## src/rtl/axis_width_pkg.sv

```systemverilog
// -----------------------------------------------------------------------------
// axis_width_pkg
// Shared definitions for the AXI4-Stream width converters
// (axis_dwidth_upsizer / axis_dwidth_downsizer).
//   - AXIS_DEF_WIDTH / AXIS_DEF_NUM_REG : default lane width and lane count
//   - lane_cnt_w()                      : lane-counter width for a lane count,
//                                         never narrower than 1 bit
//   - lane_cnt_t                        : lane-counter type for the defaults
//   - lane_lsb()                        : bit offset of a lane in a packed word
// No ports (package).
// -----------------------------------------------------------------------------
package axis_width_pkg;

    localparam int AXIS_DEF_WIDTH   = 32;
    localparam int AXIS_DEF_NUM_REG = 2;

    // Width of a counter that spans 0..num_reg-1; a single lane pair still
    // needs one bit, so clamp the minimum at 1.
    function automatic int lane_cnt_w(input int num_reg);
        return (num_reg > 2) ? $clog2(num_reg) : 1;
    endfunction

    localparam int AXIS_DEF_CNT_W = lane_cnt_w(AXIS_DEF_NUM_REG);

    typedef logic [AXIS_DEF_CNT_W-1:0] lane_cnt_t;

    // LSB position of lane 'lane' in a word built from 'width'-bit lanes.
    function automatic int unsigned lane_lsb(input int unsigned lane,
                                             input int unsigned width);
        return lane * width;
    endfunction

endpackage

```

## src/rtl/axis_dwidth_upsizer_out_reg.sv

```systemverilog
// -----------------------------------------------------------------------------
// axis_out_reg
// Single-entry AXI4-Stream holding register. A new payload is loaded whenever
// the register is empty or is being drained in the same cycle, so a word can
// be handed over back-to-back without a bubble. While the consumer stalls the
// payload is frozen.
// Ports:
//   clk, rst    : clock, asynchronous active-high reset (clears valid and data)
//   load_valid  : producer offers a payload
//   load_ready  : register can take a payload this cycle (comb. from m_ready)
//   load_data   : payload to capture
//   m_valid     : register holds a payload
//   m_ready     : consumer accepts the held payload
//   m_data      : held payload
// -----------------------------------------------------------------------------
module axis_out_reg
    import axis_width_pkg::*;
#(
    parameter int DATA_W = AXIS_DEF_WIDTH * AXIS_DEF_NUM_REG + 1
) (
    input  logic              clk,
    input  logic              rst,
    input  logic              load_valid,
    output logic              load_ready,
    input  logic [DATA_W-1:0] load_data,
    output logic              m_valid,
    input  logic              m_ready,
    output logic [DATA_W-1:0] m_data
);

    logic              valid_q;
    logic              valid_d;
    logic [DATA_W-1:0] data_q;
    logic [DATA_W-1:0] data_d;
    logic              load_fire;

    // Empty, or emptying this cycle: either way the slot is free at the edge.
    assign load_ready = !valid_q || m_ready;
    assign load_fire  = load_valid && load_ready;

    always_comb begin
        valid_d = valid_q;
        data_d  = data_q;
        if (load_fire) begin
            // Covers both a fresh load and a reload on a draining cycle.
            valid_d = 1'b1;
            data_d  = load_data;
        end else if (m_ready) begin
            valid_d = 1'b0;
        end
    end

    always_ff @(posedge clk or posedge rst) begin
        if (rst) begin
            valid_q <= 1'b0;
            data_q  <= '0;
        end else begin
            valid_q <= valid_d;
            data_q  <= data_d;
        end
    end

    assign m_valid = valid_q;
    assign m_data  = data_q;

endmodule

```

## src/rtl/axis_dwidth_upsizer.sv

```systemverilog
// -----------------------------------------------------------------------------
// axis_dwidth_upsizer
// Packs NUM_REG consecutive WIDTH-bit slave beats into one WIDTH*NUM_REG-bit
// master word, first beat in the least-significant lane. A tlast beat closes
// the word early; lanes above it are zero. Inverse of axis_dwidth_downsizer.
//
// Optional feature macro: AXIS_UPSIZER_TKEEP_EN
//   defined   -> m_axis_tkeep port present, one flag per populated lane
//   undefined -> no tkeep port; partial words are marked by tlast only
//
// Ports:
//   aclk, areset   : clock, asynchronous active-high reset
//   s_axis_tvalid  : slave beat valid
//   s_axis_tready  : slave beat accepted (comb. from m_axis_tready on the
//                    beat that completes a word)
//   s_axis_tdata   : slave lane data (WIDTH)
//   s_axis_tlast   : last beat of packet
//   m_axis_tvalid  : master word valid
//   m_axis_tready  : downstream ready
//   m_axis_tdata   : packed word, lane k at [k*WIDTH +: WIDTH]
//   m_axis_tkeep   : per-lane valid flags (AXIS_UPSIZER_TKEEP_EN only)
//   m_axis_tlast   : word holds the last beat of a packet
//
// NUM_REG must be at least 2.
// -----------------------------------------------------------------------------
module axis_dwidth_upsizer
    import axis_width_pkg::*;
#(
    parameter int WIDTH   = AXIS_DEF_WIDTH,
    parameter int NUM_REG = AXIS_DEF_NUM_REG
) (
    input  logic                     aclk,
    input  logic                     areset,
    input  logic                     s_axis_tvalid,
    output logic                     s_axis_tready,
    input  logic [WIDTH-1:0]         s_axis_tdata,
    input  logic                     s_axis_tlast,
    output logic                     m_axis_tvalid,
    input  logic                     m_axis_tready,
    output logic [WIDTH*NUM_REG-1:0] m_axis_tdata,
`ifdef AXIS_UPSIZER_TKEEP_EN
    output logic [NUM_REG-1:0]       m_axis_tkeep,
`endif
    output logic                     m_axis_tlast
);

    localparam int CNT_W  = lane_cnt_w(NUM_REG);
    localparam int WORD_W = WIDTH * NUM_REG;
    localparam int ACC_W  = WIDTH * (NUM_REG - 1);

    typedef logic [CNT_W-1:0] cnt_t;

    // Stage 0: lane counter and accumulator (lanes 0..NUM_REG-2)
    cnt_t              lane_cnt_q;
    cnt_t              lane_cnt_d;
    logic [ACC_W-1:0]  acc_q;
    logic [ACC_W-1:0]  acc_d;

    logic              completing;
    logic              accept;
    logic              load_valid;
    logic              load_ready;
    logic [WORD_W-1:0] load_word;

    // The last lane never needs storage: the beat that fills it goes
    // straight into the output register together with the accumulator.
    assign completing = (lane_cnt_q == cnt_t'(NUM_REG - 1)) || s_axis_tlast;

    // Filling beats only touch the accumulator, so they never wait on the
    // output side; only the beat that produces a word can stall.
    assign s_axis_tready = completing ? load_ready : 1'b1;
    assign accept        = s_axis_tvalid && s_axis_tready;
    assign load_valid    = s_axis_tvalid && completing;

    // Word assembled from the accumulator plus the incoming beat. Lanes above
    // lane_cnt stay zero so short tails are zero-padded.
    always_comb begin
        load_word = '0;
        for (int k = 0; k < NUM_REG - 1; k++) begin
            if (k < int'(lane_cnt_q)) begin
                load_word[lane_lsb(k, WIDTH) +: WIDTH] = acc_q[lane_lsb(k, WIDTH) +: WIDTH];
            end
        end
        for (int k = 0; k < NUM_REG; k++) begin
            if (k == int'(lane_cnt_q)) begin
                load_word[lane_lsb(k, WIDTH) +: WIDTH] = s_axis_tdata;
            end
        end
    end

    always_comb begin
        lane_cnt_d = lane_cnt_q;
        acc_d      = acc_q;
        if (accept) begin
            if (completing) begin
                lane_cnt_d = '0;
                acc_d      = '0;
            end else begin
                for (int k = 0; k < NUM_REG - 1; k++) begin
                    if (k == int'(lane_cnt_q)) begin
                        acc_d[lane_lsb(k, WIDTH) +: WIDTH] = s_axis_tdata;
                    end
                end
                lane_cnt_d = lane_cnt_q + cnt_t'(1);
            end
        end
    end

    always_ff @(posedge aclk or posedge areset) begin
        if (areset) begin
            lane_cnt_q <= '0;
            acc_q      <= '0;
        end else begin
            lane_cnt_q <= lane_cnt_d;
            acc_q      <= acc_d;
        end
    end

    // Stage 1: output holding register; payload = {[keep,] last, data}
`ifdef AXIS_UPSIZER_TKEEP_EN
    localparam int PAYLOAD_W = WORD_W + 1 + NUM_REG;

    logic [NUM_REG-1:0] load_keep;

    always_comb begin
        load_keep = '0;
        for (int k = 0; k < NUM_REG; k++) begin
            if (k <= int'(lane_cnt_q)) begin
                load_keep[k] = 1'b1;
            end
        end
    end

    logic [PAYLOAD_W-1:0] load_payload;
    logic [PAYLOAD_W-1:0] m_payload;

    assign load_payload = {load_keep, s_axis_tlast, load_word};
    assign {m_axis_tkeep, m_axis_tlast, m_axis_tdata} = m_payload;
`else
    localparam int PAYLOAD_W = WORD_W + 1;

    logic [PAYLOAD_W-1:0] load_payload;
    logic [PAYLOAD_W-1:0] m_payload;

    assign load_payload = {s_axis_tlast, load_word};
    assign {m_axis_tlast, m_axis_tdata} = m_payload;
`endif

    axis_out_reg #(
        .DATA_W (PAYLOAD_W)
    ) u_out_reg (
        .clk        (aclk),
        .rst        (areset),
        .load_valid (load_valid),
        .load_ready (load_ready),
        .load_data  (load_payload),
        .m_valid    (m_axis_tvalid),
        .m_ready    (m_axis_tready),
        .m_data     (m_payload)
    );

endmodule

```

## config.mk

```make
export PLATFORM = ihp-sg13g2
export DESIGN_NAME = axis_dwidth_upsizer
export DESIGN_NICKNAME = d
export VERILOG_FILES = /design/src/rtl/axis_width_pkg.sv /design/src/rtl/axis_dwidth_upsizer_out_reg.sv /design/src/rtl/axis_dwidth_upsizer.sv
export SDC_FILE = /design/constraint.sdc
export NUM_CORES = 1
export LEC_CHECK = 0
export ABC_AREA = 1
export BUFFER_PORTS_ARGS = -buffer_cell sg13g2_buf_2
export CORE_MARGIN = 20
export CORE_UTILIZATION = 56
export CTS_BUF_LIST = sg13g2_buf_4 sg13g2_buf_8
export CTS_CLUSTER_SIZE = 7
export DETAILED_ROUTE_END_ITERATION = 16
export HOLD_SLACK_MARGIN = 0.05
export PLACE_DENSITY = 0.83
export SLEW_MARGIN = 20
export SYNTH_ARGS = -nofsm -noshare
export SYNTH_HDL_FRONTEND = slang
export SYNTH_SLANG_ARGS = --single-unit
```

## constraint.sdc

```tcl
create_clock -name aclk -period 2.4 [get_ports aclk]
set_input_delay 0.12 -clock aclk [delete_from_list [all_inputs] [get_ports aclk]]
set_output_delay 0.12 -clock aclk [all_outputs]
set_load 0.02 [all_outputs]
```

==> metrics.yaml, run 1 <==
cpMaxStageDelayCell: "buf_1"
wl_mm: 18.1
place_congestion: 0.506
routedWlPerCell_um: 23.4
hold_viol_final: 0
rsz0062_at_grt: "false"
die_h_um: 164
fanout_violations: 1
final_layout_size_suffix_gt1_share_pct: 15.9
crit_family: "buffers and inverters"
cp-end-kind: "flip-flop"
rrSetupSlack_ns: 0.83
start_util_pct: 57.6
vias: 4292
skew_ns: 0.00864
ir_drop_v: 0.00727
violations: "fanout limit"
r2r-start: "u_out_reg.m_valid"
ctsLongestPathBuffers: 2
die_area_um2: 26900
avgViaCountPerCell: 5.56
maxCapViolations: 0
hpwl_mm: 13.9
critPathRequiredTime_ns: 2.61
slew_headroom_pct: 90.4
synthTopCellsByArea: "dfrbpq_1, nand2_1, nand3_1"
final-setup-viol-count: 0
fmax_ghz: 0.637
synth_cell_types: 14
cts_tree: "built"
yosysTopAreaCell: "dfrbpq_1"
crit_path_max_incr_delay_ns: 0.20
drt_iter0_drc: 245
setup_tns_ns: 0
period_minus_slack_ns: 1.57
cp-start-kind: "flip-flop"
antenna_cells: 0
syn_area_per_cell_um2: 15.0
nNetsFinal: 798
post-route-period-util_pct: 65.4
numCtsBuffers: 17
worst_pin_slew_ns: 0.240
area_growth_pct: 23.9
track_usage_pct: 9.45
status: "finished, violations left"
drc: 0
timing.rr.end: "u_out_reg.m_data[62]"
path_class: "reg2reg"
yosys_warnings: 1
grt_pass1_wl_mm: 28.8
cts_sinks: 99
synth_area_um2: 8590
cts_hold_buf: 34
finish.utilization_pct: 71.4
pin_count: 104
post-cts-setup-buffers: 0
min_from: "s_axis_tvalid"
grt-ovfl-total: 0
grt_antenna_before_repair: 0
htree_levels: 4
die_w_um: 164
clock-root-buffer: "buf_4"
whs_endpoint: "acc_q[14]"
nWellTaps: 0
grt_pass1_vias: 4280
synth_top_area_share_pct: 56.4
slew_violations: 0
syn_nets: 611
yosysSeqAreaShare_pct: 56.4
drt_first_pass_iters: 4
rr_worst_depth: 10
grt_max_degree: 17
cts_resized: 0
hold_class: "in2reg"
arrival_ns: 1.78
synthCells: 574
clk_latency_ns: 0.34
crit_chain: "inv_1 -> nor2_1 -> inv_1 -> buf_1 -> buf_1 -> buf_1 -> buf_1 -> buf_1 -> a21oi_1 -> nor2_1"
synth_seq_cells: 99
whs_path_depth: 4
port_buffers: 103
power_density_nw_per_um2: 430
clkTransAtPathRegs_ns: 0.04
leakage_nw: 331
rows: 32
core-area_um2: 14900
ant_nets: 0
cpMostUsedCell: "buf_1"
critPathMaxFanout: 8
path_buf_inv: 7
-- worst register-to-register path: stages (launching register included) --
cell	delay, ns
dfrbpq_1	0.18
inv_1	0.04
nor2_1	0.04
inv_1	0.10
buf_1	0.19
buf_1	0.17
buf_1	0.16
buf_1	0.16
buf_1	0.20
a21oi_1	0.11
nor2_1	0.09
-- placed cells by master (no fill, tap or decap) --
cell and instances:
inv_1 52, o21ai_1 32, nand2_2 1, nor2_1 34
buf_8 16, buf_2 103, a21oi_1 32, buf_1 69
nor2_2 2, nor2b_1 32, buf_4 1, nand2_1 232
dlygate4sd3_1 34, nand3_1 33, dfrbpq_1 99
-- registers in the layout, summed over array words and instances, names as in the netlist --
| signal | count |
|---|---|
| acc_q | 32 |
| lane_cnt_q | 1 |
| u_out_reg.m_data | 65 |
| u_out_reg.m_valid | 1 |
-- kinds of logic (layout without fill, tap and decap cells) --
logic type,count (synthesis),count (layout),synth area share (%)
buffers and inverters,77,275,7.11
DFF,99,99,56.4
AOI/OAI and AO/OA,64,64,6.76
and+or+nand+nor,334,334,29.7
-- layout make-up --
| type | instances | area [µm²] |
|---|---|---|
| clock buffers | 17 | 392 |
| clock inverters | 13 | 70.8 |
| fillers | 736 | 4270 |
| inverters | 39 | 212 |
| multi-input cells | 398 | 3130 |
| flip-flops and latches | 99 | 4850 |
| repair buffers | 206 | 1990 |
-- per-layer routing --
| metal | GRT usage [%] | vias to the layer above | wire length, µm |
|---|---|---|---|
| Metal5 | 0 | - | 16 |
| Metal4 | 0.154 | 2 | 749 |
| Metal3 | 13.4 | 103 | 7240 |
| Metal2 | 25.8 | 1945 | 10100 |
| Metal1 | - | 2242 | - |
-- worst max path at each step --
stage / start / end / slack (ns) / cells past startpoint
after CTS: u_out_reg.m_valid / u_out_reg.m_data[61] / 0.88 / 10
after global placement: u_out_reg.m_valid / u_out_reg.m_data[62] / 1.00 / 10
after floorplan: areset / acc_q[0] / 0.37 / 1
after global routing: u_out_reg.m_valid / u_out_reg.m_data[62] / 0.70 / 10
after detailed placement: u_out_reg.m_valid / u_out_reg.m_data[61] / 0.91 / 10
final: u_out_reg.m_valid / u_out_reg.m_data[62] / 0.83 / 10
-- cell usage after synthesis (all sizes together) --
| library cell | count |
|---|---|
| nand2 | 233 |
| nor2 | 36 |
| nor2b | 32 |
| dfrbpq | 99 |
| o21ai | 32 |
| inv | 39 |
| nand3 | 33 |
| buf | 38 |
| a21oi | 32 |
-- power breakdown --
group	internal, mW	total, mW	switching [mW]
clock network	0.519	0.931	0.411
logic	0.347	0.880	0.532
registers	2.65	2.77	0.117
total	3.52	4.58	1.06
-- per-stage QoR --
| step | cell area [µm²] | instances | power, mW | hold slack (ns) | setup WS [ns] |
|---|---|---|---|---|---|
| 6_report | 10600 | 772 | 4.58 | 0.0721 | 0.831 |
| 5_1_grt | 10600 | 772 | 4.78 | 0.0591 | 0.703 |
| 4_1_cts | 10600 | 772 | 4.61 | 0.0535 | 0.881 |
| 3_5_place_dp | 9630 | 708 | 3.64 | 0.273 | 0.909 |
| 3_3_place_gp | 9630 | 708 | 3.60 | 0.271 | 1.00 |
| 2_1_floorplan | 8590 | 574 | 3.28 | 0.223 | 0.367 |
Power figures use the tool's default switching activity.
==> run 2, diff against run 1 <==
- ABC_AREA: 1 -> 0
- CORE_UTILIZATION: 56 -> 50
- PLACE_DENSITY: 0.83 -> 0.79
- clock period: 2.4 -> 1.4 ns (I/O delays scaled with it)
==> metrics.yaml, run 2 <==
status: "finished, violations left"
violations: "fanout limit"
final_layout_size_suffix_gt1_share_pct: 23.6  # +7.7 points
fanout_violations: 1  # unchanged
synthCells: 361  # -37%
path_class: "reg2reg"
final_cell_mix: "buf_2, dfrbpq_1, mux2_1"
core-area_um2: 15900  # +6.7%
die_w_um: 168  # +2.6%
rsz0062_at_grt: "false"
switching_share_pct: 21.2  # -2.0 points
internal_power_mw: 6.38  # +81%
track_usage_pct: 7.51  # -1.9 points
cp-end-kind: "flip-flop"
wl_metal2_mm: 8.99  # -11%
dpl.cell_count: 498  # -30%
synth_simple_gate_area_share_pct: 7.81  # -22 points
r2r-start: "lane_cnt_q"
synth_xor_area_share_pct: 0  # unchanged
grt_pass1_wl_mm: 24.0  # -17%
synth_seq_cells: 99  # unchanged
grt_antenna_before_repair: 0  # unchanged
layout_commonest_cell: "buf_2"
syn_nets: 398  # -35%
slew_headroom_pct: 90.7  # +0.29 points
post-route-period-util_pct: 91.0  # +26 points
seqPwrFrac_pct: 59.9  # -0.6 points
yosysMostFrequentCell: "dfrbpq_1"
yosysTopAreaCell: "dfrbpq_1"
timing.rr.end: "acc_q[1]"
wl_mm: 15.5  # -14%
period_minus_slack_ns: 1.27  # -0.295 ns
cp-start-kind: "flip-flop"
largest_reg_flops: 65  # unchanged
setup_tns_ns: 0  # unchanged
leakage_nw: 431  # +30%
hold_viol_final: 0  # unchanged
clk_latency_ns: 0.34  # about the same
synthTopCellsByArea: "dfrbpq_1, mux2_1, o21ai_1"
muxShareOfSynthArea_pct: 21.5  # +21 points
yosys_warnings: 1  # unchanged
die_h_um: 168  # +2.6%
rrSetupSlack_ns: 0.13  # -0.71 ns
synth_comb_area_leader: "multiplexers"
clkTransAtPathRegs_ns: 0.04  # about the same
synth_area_um2: 8200  # -4.6%
ir_drop_v: 0.00866  # +19%
antenna_cells: 0  # unchanged
stdcell_area_um2: 10300  # -3.1%
rr_worst_depth: 6  # -4
arrival_ns: 1.48  # -0.30 ns
slew_violations: 0  # unchanged
critPathMaxFanout: 7  # -1
power_switching_mw: 1.71  # +61%
place_congestion: 0.523  # +3.2%
cts_tree: "built"
hold_class: "in2reg"
grt_max_degree: 17  # unchanged
yosysSeqAreaShare_pct: 59.1  # +2.7 points
routedWlPerCell_um: 27.1  # +16%
drc: 0  # unchanged
avgViaCountPerCell: 5.60  # +0.74%
syn_area_per_cell_um2: 22.7  # +52%
htree_levels: 4  # unchanged
cts_sinks: 99  # unchanged
numCtsBuffers: 17  # unchanged
final-setup-viol-count: 0  # unchanged
skew_ns: 0.00221  # -0.00643 ns
critPathLaunch: "lane_cnt_q"
clock-root-buffer: "buf_4"
placed_cell_area_um2: 9170  # -4.8%
synth_cell_types: 16  # +2
grt_pass1_vias: 3480  # -19%
metal3_length_mm: 6.31  # -13%
wl_metal4_um: 165  # -78%
ys_top_cells_by_count: "dfrbpq_1, mux2_1, o21ai_1, inv_1"
vias: 3198  # -25%
synth_top_area_share_pct: 59.1  # +2.7 points
ctsLongestPathBuffers: 2  # unchanged
rows: 33  # +3.1%
drt_iter0_drc: 106  # -57%
stdcell_count: 571  # -26%
critPathRequiredTime_ns: 1.61  # -1.00 ns
drt_first_pass_iters: 4  # unchanged
synthFlopType: "dfrbpq_1"
die_area_um2: 28300  # +5.2%
maxCapViolations: 0  # unchanged
clock_power_share_pct: 19.5  # -0.8 points
ant_nets: 0  # unchanged
pin_count: 104  # unchanged
port_buffers: 103  # unchanged
fmax_ghz: 0.785  # +23%
p_comb_share_pct: 20.6  # +1.4 points
grt-ovfl-total: 0  # unchanged
synth_compound_gate_area_share_pct: 4.05  # -2.7 points
area_growth_pct: 25.8
worst_pin_slew_ns: 0.233  # -0.00733 ns
start_util_pct: 51.5  # -6.1 points
power_density_nw_per_um2: 784  # +82%
nWellTaps: 0  # unchanged
hpwl_mm: 11.6  # -17%
nNetsFinal: 597  # -25%
cp-endpoint: "acc_q[1]"
-- run 2: cell types whose count changed in the layout (fill, tap and decap cells not counted), moves of 18 or more --
| cell | before | now |
|---|---|---|
| nor2b_1 | 32 | 0 |
| nand2_1 | 232 | 1 |
| mux2_1 | 0 | 97 |
| nor2_1 | 34 | 0 |
| buf_1 | 69 | 51 |
| and2_1 | 0 | 32 |
| a21oi_1 | 32 | 0 |
-- run 2: kinds of logic (layout without fill, tap and decap cells) --
logic type / after synthesis / after routing
simple gates: 70 / 70
flops: 99 / 99
mux: 97 / 97
compound gates: 36 / 36
buf+inv: 59 / 269
-- run 2: final cells by class --
class	count	area, µm²
clock buffers	17	392
clock inverters	13	70.8
fillers	748	5610
inverters	34	187
multi-input cells	203	2730
flip-flops and latches	99	4850
repair buffers	205	2080
-- run 2: power by group through the flow --
stage | Combinational (mW) | Clock, mW | Sequential, mW
after floorplan | 0.779 | 0 | 5.12
after global placement | 1.57 | 0 | 4.88
after detailed placement | 1.61 | 0 | 4.88
after CTS | 1.69 | 1.60 | 4.85
after global routing | 1.80 | 1.72 | 4.89
final | 1.67 | 1.58 | 4.84
-- run 2: worst min-delay path by stage --
stage,slack (ns),depth (start not counted),startpoint,end
final,0.29,4,s_axis_tdata[12],acc_q[12]
after global routing,0.28,4,s_axis_tdata[16],acc_q[16]
after floorplan,0.17,2,s_axis_tdata[0],acc_q[0]
after CTS,0.28,4,s_axis_tdata[13],acc_q[13]
after detailed placement,0.26,3,s_axis_tdata[11],acc_q[11]
after global placement,0.25,3,s_axis_tdata[24],acc_q[24]
-- run 2: worst max-delay path, stage by stage (launching register included) --
cell,delay (ns)
dfrbpq_1,0.23
nor2_2,0.10
buf_1,0.14
buf_2,0.13
nand3_1,0.10
dlygate4sd3_1,0.41
o21ai_1,0.04
-- run 2: timing repair --
item,4_1_cts,5_1_grt
hold buffers,41,0
setup buffers,0,2
endpoints found under the hold margin,99,0
resized for setup,0,1
setup endpoints to repair,0,2
-- run 2: metal layers --
metal	global-route usage [%]	share of wire, %	vias to the layer above
Metal4	0.145	1.1	0
Metal1	-	-	1711
Metal3	10.8	41	28
Metal2	20.2	58	1459
Metal5	0	0	-
-- run 2: through the flow --
step	hold WS [ns]	setup WS (ns)	util (%)	total power, mW
2_1_floorplan	0.169	0.257	-	5.90
3_3_place_gp	0.249	0.325	57.6	6.45
3_5_place_dp	0.256	0.285	57.6	6.50
4_1_cts	0.276	0.0363	64.7	8.14
5_1_grt	0.279	0.0324	64.8	8.40
6_report	0.291	0.126	64.8	8.09
==> run 3, diff against run 2 <==
- ABC_AREA: 0 -> 1
- CORE_UTILIZATION: 50 -> 51
- PLACE_DENSITY: 0.79 -> 0.8
- TNS_END_PERCENT: unset -> 30
==> metrics.yaml, run 3 (synthesized netlist as in run 1, its figures left out) <==
status: "finished, violations left"
violations: "fanout limit"
grt_max_degree: 17  # unchanged
grt-ovfl-total: 0  # unchanged
final_cell_mix: "nand2_1, buf_2, dfrbpq_1"
critPathRequiredTime_ns: 1.62  # about the same
post-route-period-util_pct: 88.1  # -2.9 points
path_buf_inv: 4  # +1
maxCapViolations: 0  # unchanged
path_class: "reg2reg"
drc: 0  # unchanged
worst_pin_slew_ns: 0.231  # -0.00142 ns
port_buffers: 103  # unchanged
cts_sinks: 99  # unchanged
crit_chain: "buf_1 -> buf_1 -> buf_1 -> buf_1 -> nand2_1 -> o21ai_1 -> nand3_1 -> nand2_1"
numCtsBuffers: 17  # unchanged
timing.rr.end: "u_out_reg.m_data[19]"
layout_commonest_cell: "nand2_1"
whs_endpoint: "acc_q[6]"
hold_viol_final: 0  # unchanged
placed_cell_area_um2: 9710  # +5.9%
min_from: "m_axis_tready"
grt_antenna_before_repair: 0  # unchanged
clk_latency_ns: 0.34  # about the same
grt_pass1_vias: 4410  # +27%
cp-start-kind: "flip-flop"
wl_mm: 18.4  # +19%
grt_pass1_wl_mm: 29.0  # +21%
nNetsFinal: 803  # +35%
slew_violations: 0  # unchanged
rrSetupSlack_ns: 0.17  # +0.04 ns
start_util_pct: 53.2  # +1.7 points
regArea_um2: 4850  # unchanged
cpMaxStageDelayCell: "dfrbpq_1"
rr_worst_depth: 8  # +2
crit_family: "buffers and inverters"
fmax_ghz: 0.811  # +3.3%
area_growth_pct: 25.0
nWellTaps: 0  # unchanged
worst_hold_slack_ns: 0.156  # -0.135 ns
drt_first_pass_iters: 4  # unchanged
power_density_nw_per_um2: 733  # -6.5%
crit_path_max_incr_delay_ns: 0.23  # -0.18 ns
period_minus_slack_ns: 1.23  # -0.0412 ns
largest_reg_flops: 65  # unchanged
critPathMaxFanout: 7  # unchanged
r2r-start: "lane_cnt_q"
stdcell_area_um2: 10700  # +4.2%
multi_input_area_um2: 3130  # +15%
cts_tree: "built"
clkTransAtPathRegs_ns: 0.04  # about the same
ctsLongestPathBuffers: 2  # unchanged
track_usage_pct: 8.79  # +1.3 points
rows: 33  # unchanged
final_layout_size_suffix_gt1_share_pct: 18.0  # -5.6 points
avgViaCountPerCell: 5.59  # -0.22%
final-setup-viol-count: 0  # unchanged
dp_slack_ns: 0.195  # -0.0904 ns
setup_tns_ns: 0  # unchanged
vias: 4342  # +36%
core-area_um2: 16200  # +1.5%
antenna_cells: 0  # unchanged
whs_path_depth: 6  # +2
skew_ns: 0.00478  # +0.00257 ns
hpwl_mm: 13.8  # +19%
fillers: 785  # +4.9%
cp-end-kind: "flip-flop"
setup_ws_ns: 0.167  # +0.0412 ns
die_h_um: 170  # +1.0%
place_congestion: 0.520  # -0.52%
leakage_nw: 414  # -4.1%
rsz0062_at_grt: "false"
slew_headroom_pct: 90.8  # about the same
cts_resized: 0  # unchanged
hold_class: "in2reg"
clock-root-buffer: "buf_4"
routedWlPerCell_um: 23.7  # -12%
drt_iter0_drc: 239  # +130%
pin_count: 104  # unchanged
die_w_um: 170  # +1.0%
ant_nets: 0  # unchanged
htree_levels: 4  # unchanged
arrival_ns: 1.45  # -0.03 ns
die_area_um2: 28800  # +2.1%
ir_drop_v: 0.0252  # +190%
cpMostUsedCell: "buf_1"
fanout_violations: 1  # unchanged
run 3: cell count changes in the layout (fill, tap and decap cells not counted), sizes merged, moves of 3 or more:
cell,change
nand2,+232
mux2,-97
nor2,+34
and2,-32
a21oi,+31
nor2b,+31
buf,+12
dlygate4sd3,-6
inv,+5
o21ai,-3
run 3: timing repair:
action                                 in CTS  in global routing
setup endpoints to repair                   0                  0
setup buffers                               0                  0
hold buffers                               35                  0
endpoints found under the hold margin     100                  0
run 3: tightest hold or removal path, stage by stage:
cell	delay (ns)
buf_2	0.06
nor2_1	0.04
nand2_1	0.07
nand2_2	0.12
nand2_1	0.05
nand2_1	0.04
run 3: metal layers:
layer | wire (µm) | global-route usage [%] | up-vias
Metal5 | 0 | 0 | -
Metal4 | 781 | 0.383 | 0
Metal3 | 7590 | 12.7 | 113
Metal2 | 10100 | 23.4 | 1986
Metal1 | - | - | 2243
run 3: how the worst max path moves through the flow:
stage	startpoint	end	slack, ns	cells after the start
after global routing	lane_cnt_q	u_out_reg.m_data[19]	0.07	8
after detailed placement	lane_cnt_q	u_out_reg.m_data[46]	0.19	7
after global placement	lane_cnt_q	u_out_reg.m_data[6]	0.29	7
after CTS	lane_cnt_q	u_out_reg.m_data[46]	0.18	7
after floorplan	areset	acc_q[0]	0.26	1
final	lane_cnt_q	u_out_reg.m_data[19]	0.17	8
run 3: cell type report:
cell class              count  area share [%]
clock buffers              17            3.65
repair buffers            211            19.4
flip-flops and latches     99            45.1
multi-input cells         398            29.2
clock inverters            13           0.659
inverters                  39            1.99
run 3: per-stage QoR:
step / total power, mW / utilization, % / instances
floorplan: 5.61 / - / 574
global placement: 6.20 / 60.1 / 712
detailed placement: 6.26 / 60.1 / 712
CTS: 7.93 / 66.5 / 777
global route: 8.20 / 66.5 / 777
finish: 7.88 / 66.5 / 777
run 3: power by group:
group / internal [mW] / total [mW] / switching (mW)
Sequential: 4.55 / 4.74 / 0.194
Combinational: 0.614 / 1.53 / 0.918
Clock: 0.891 / 1.60 / 0.714
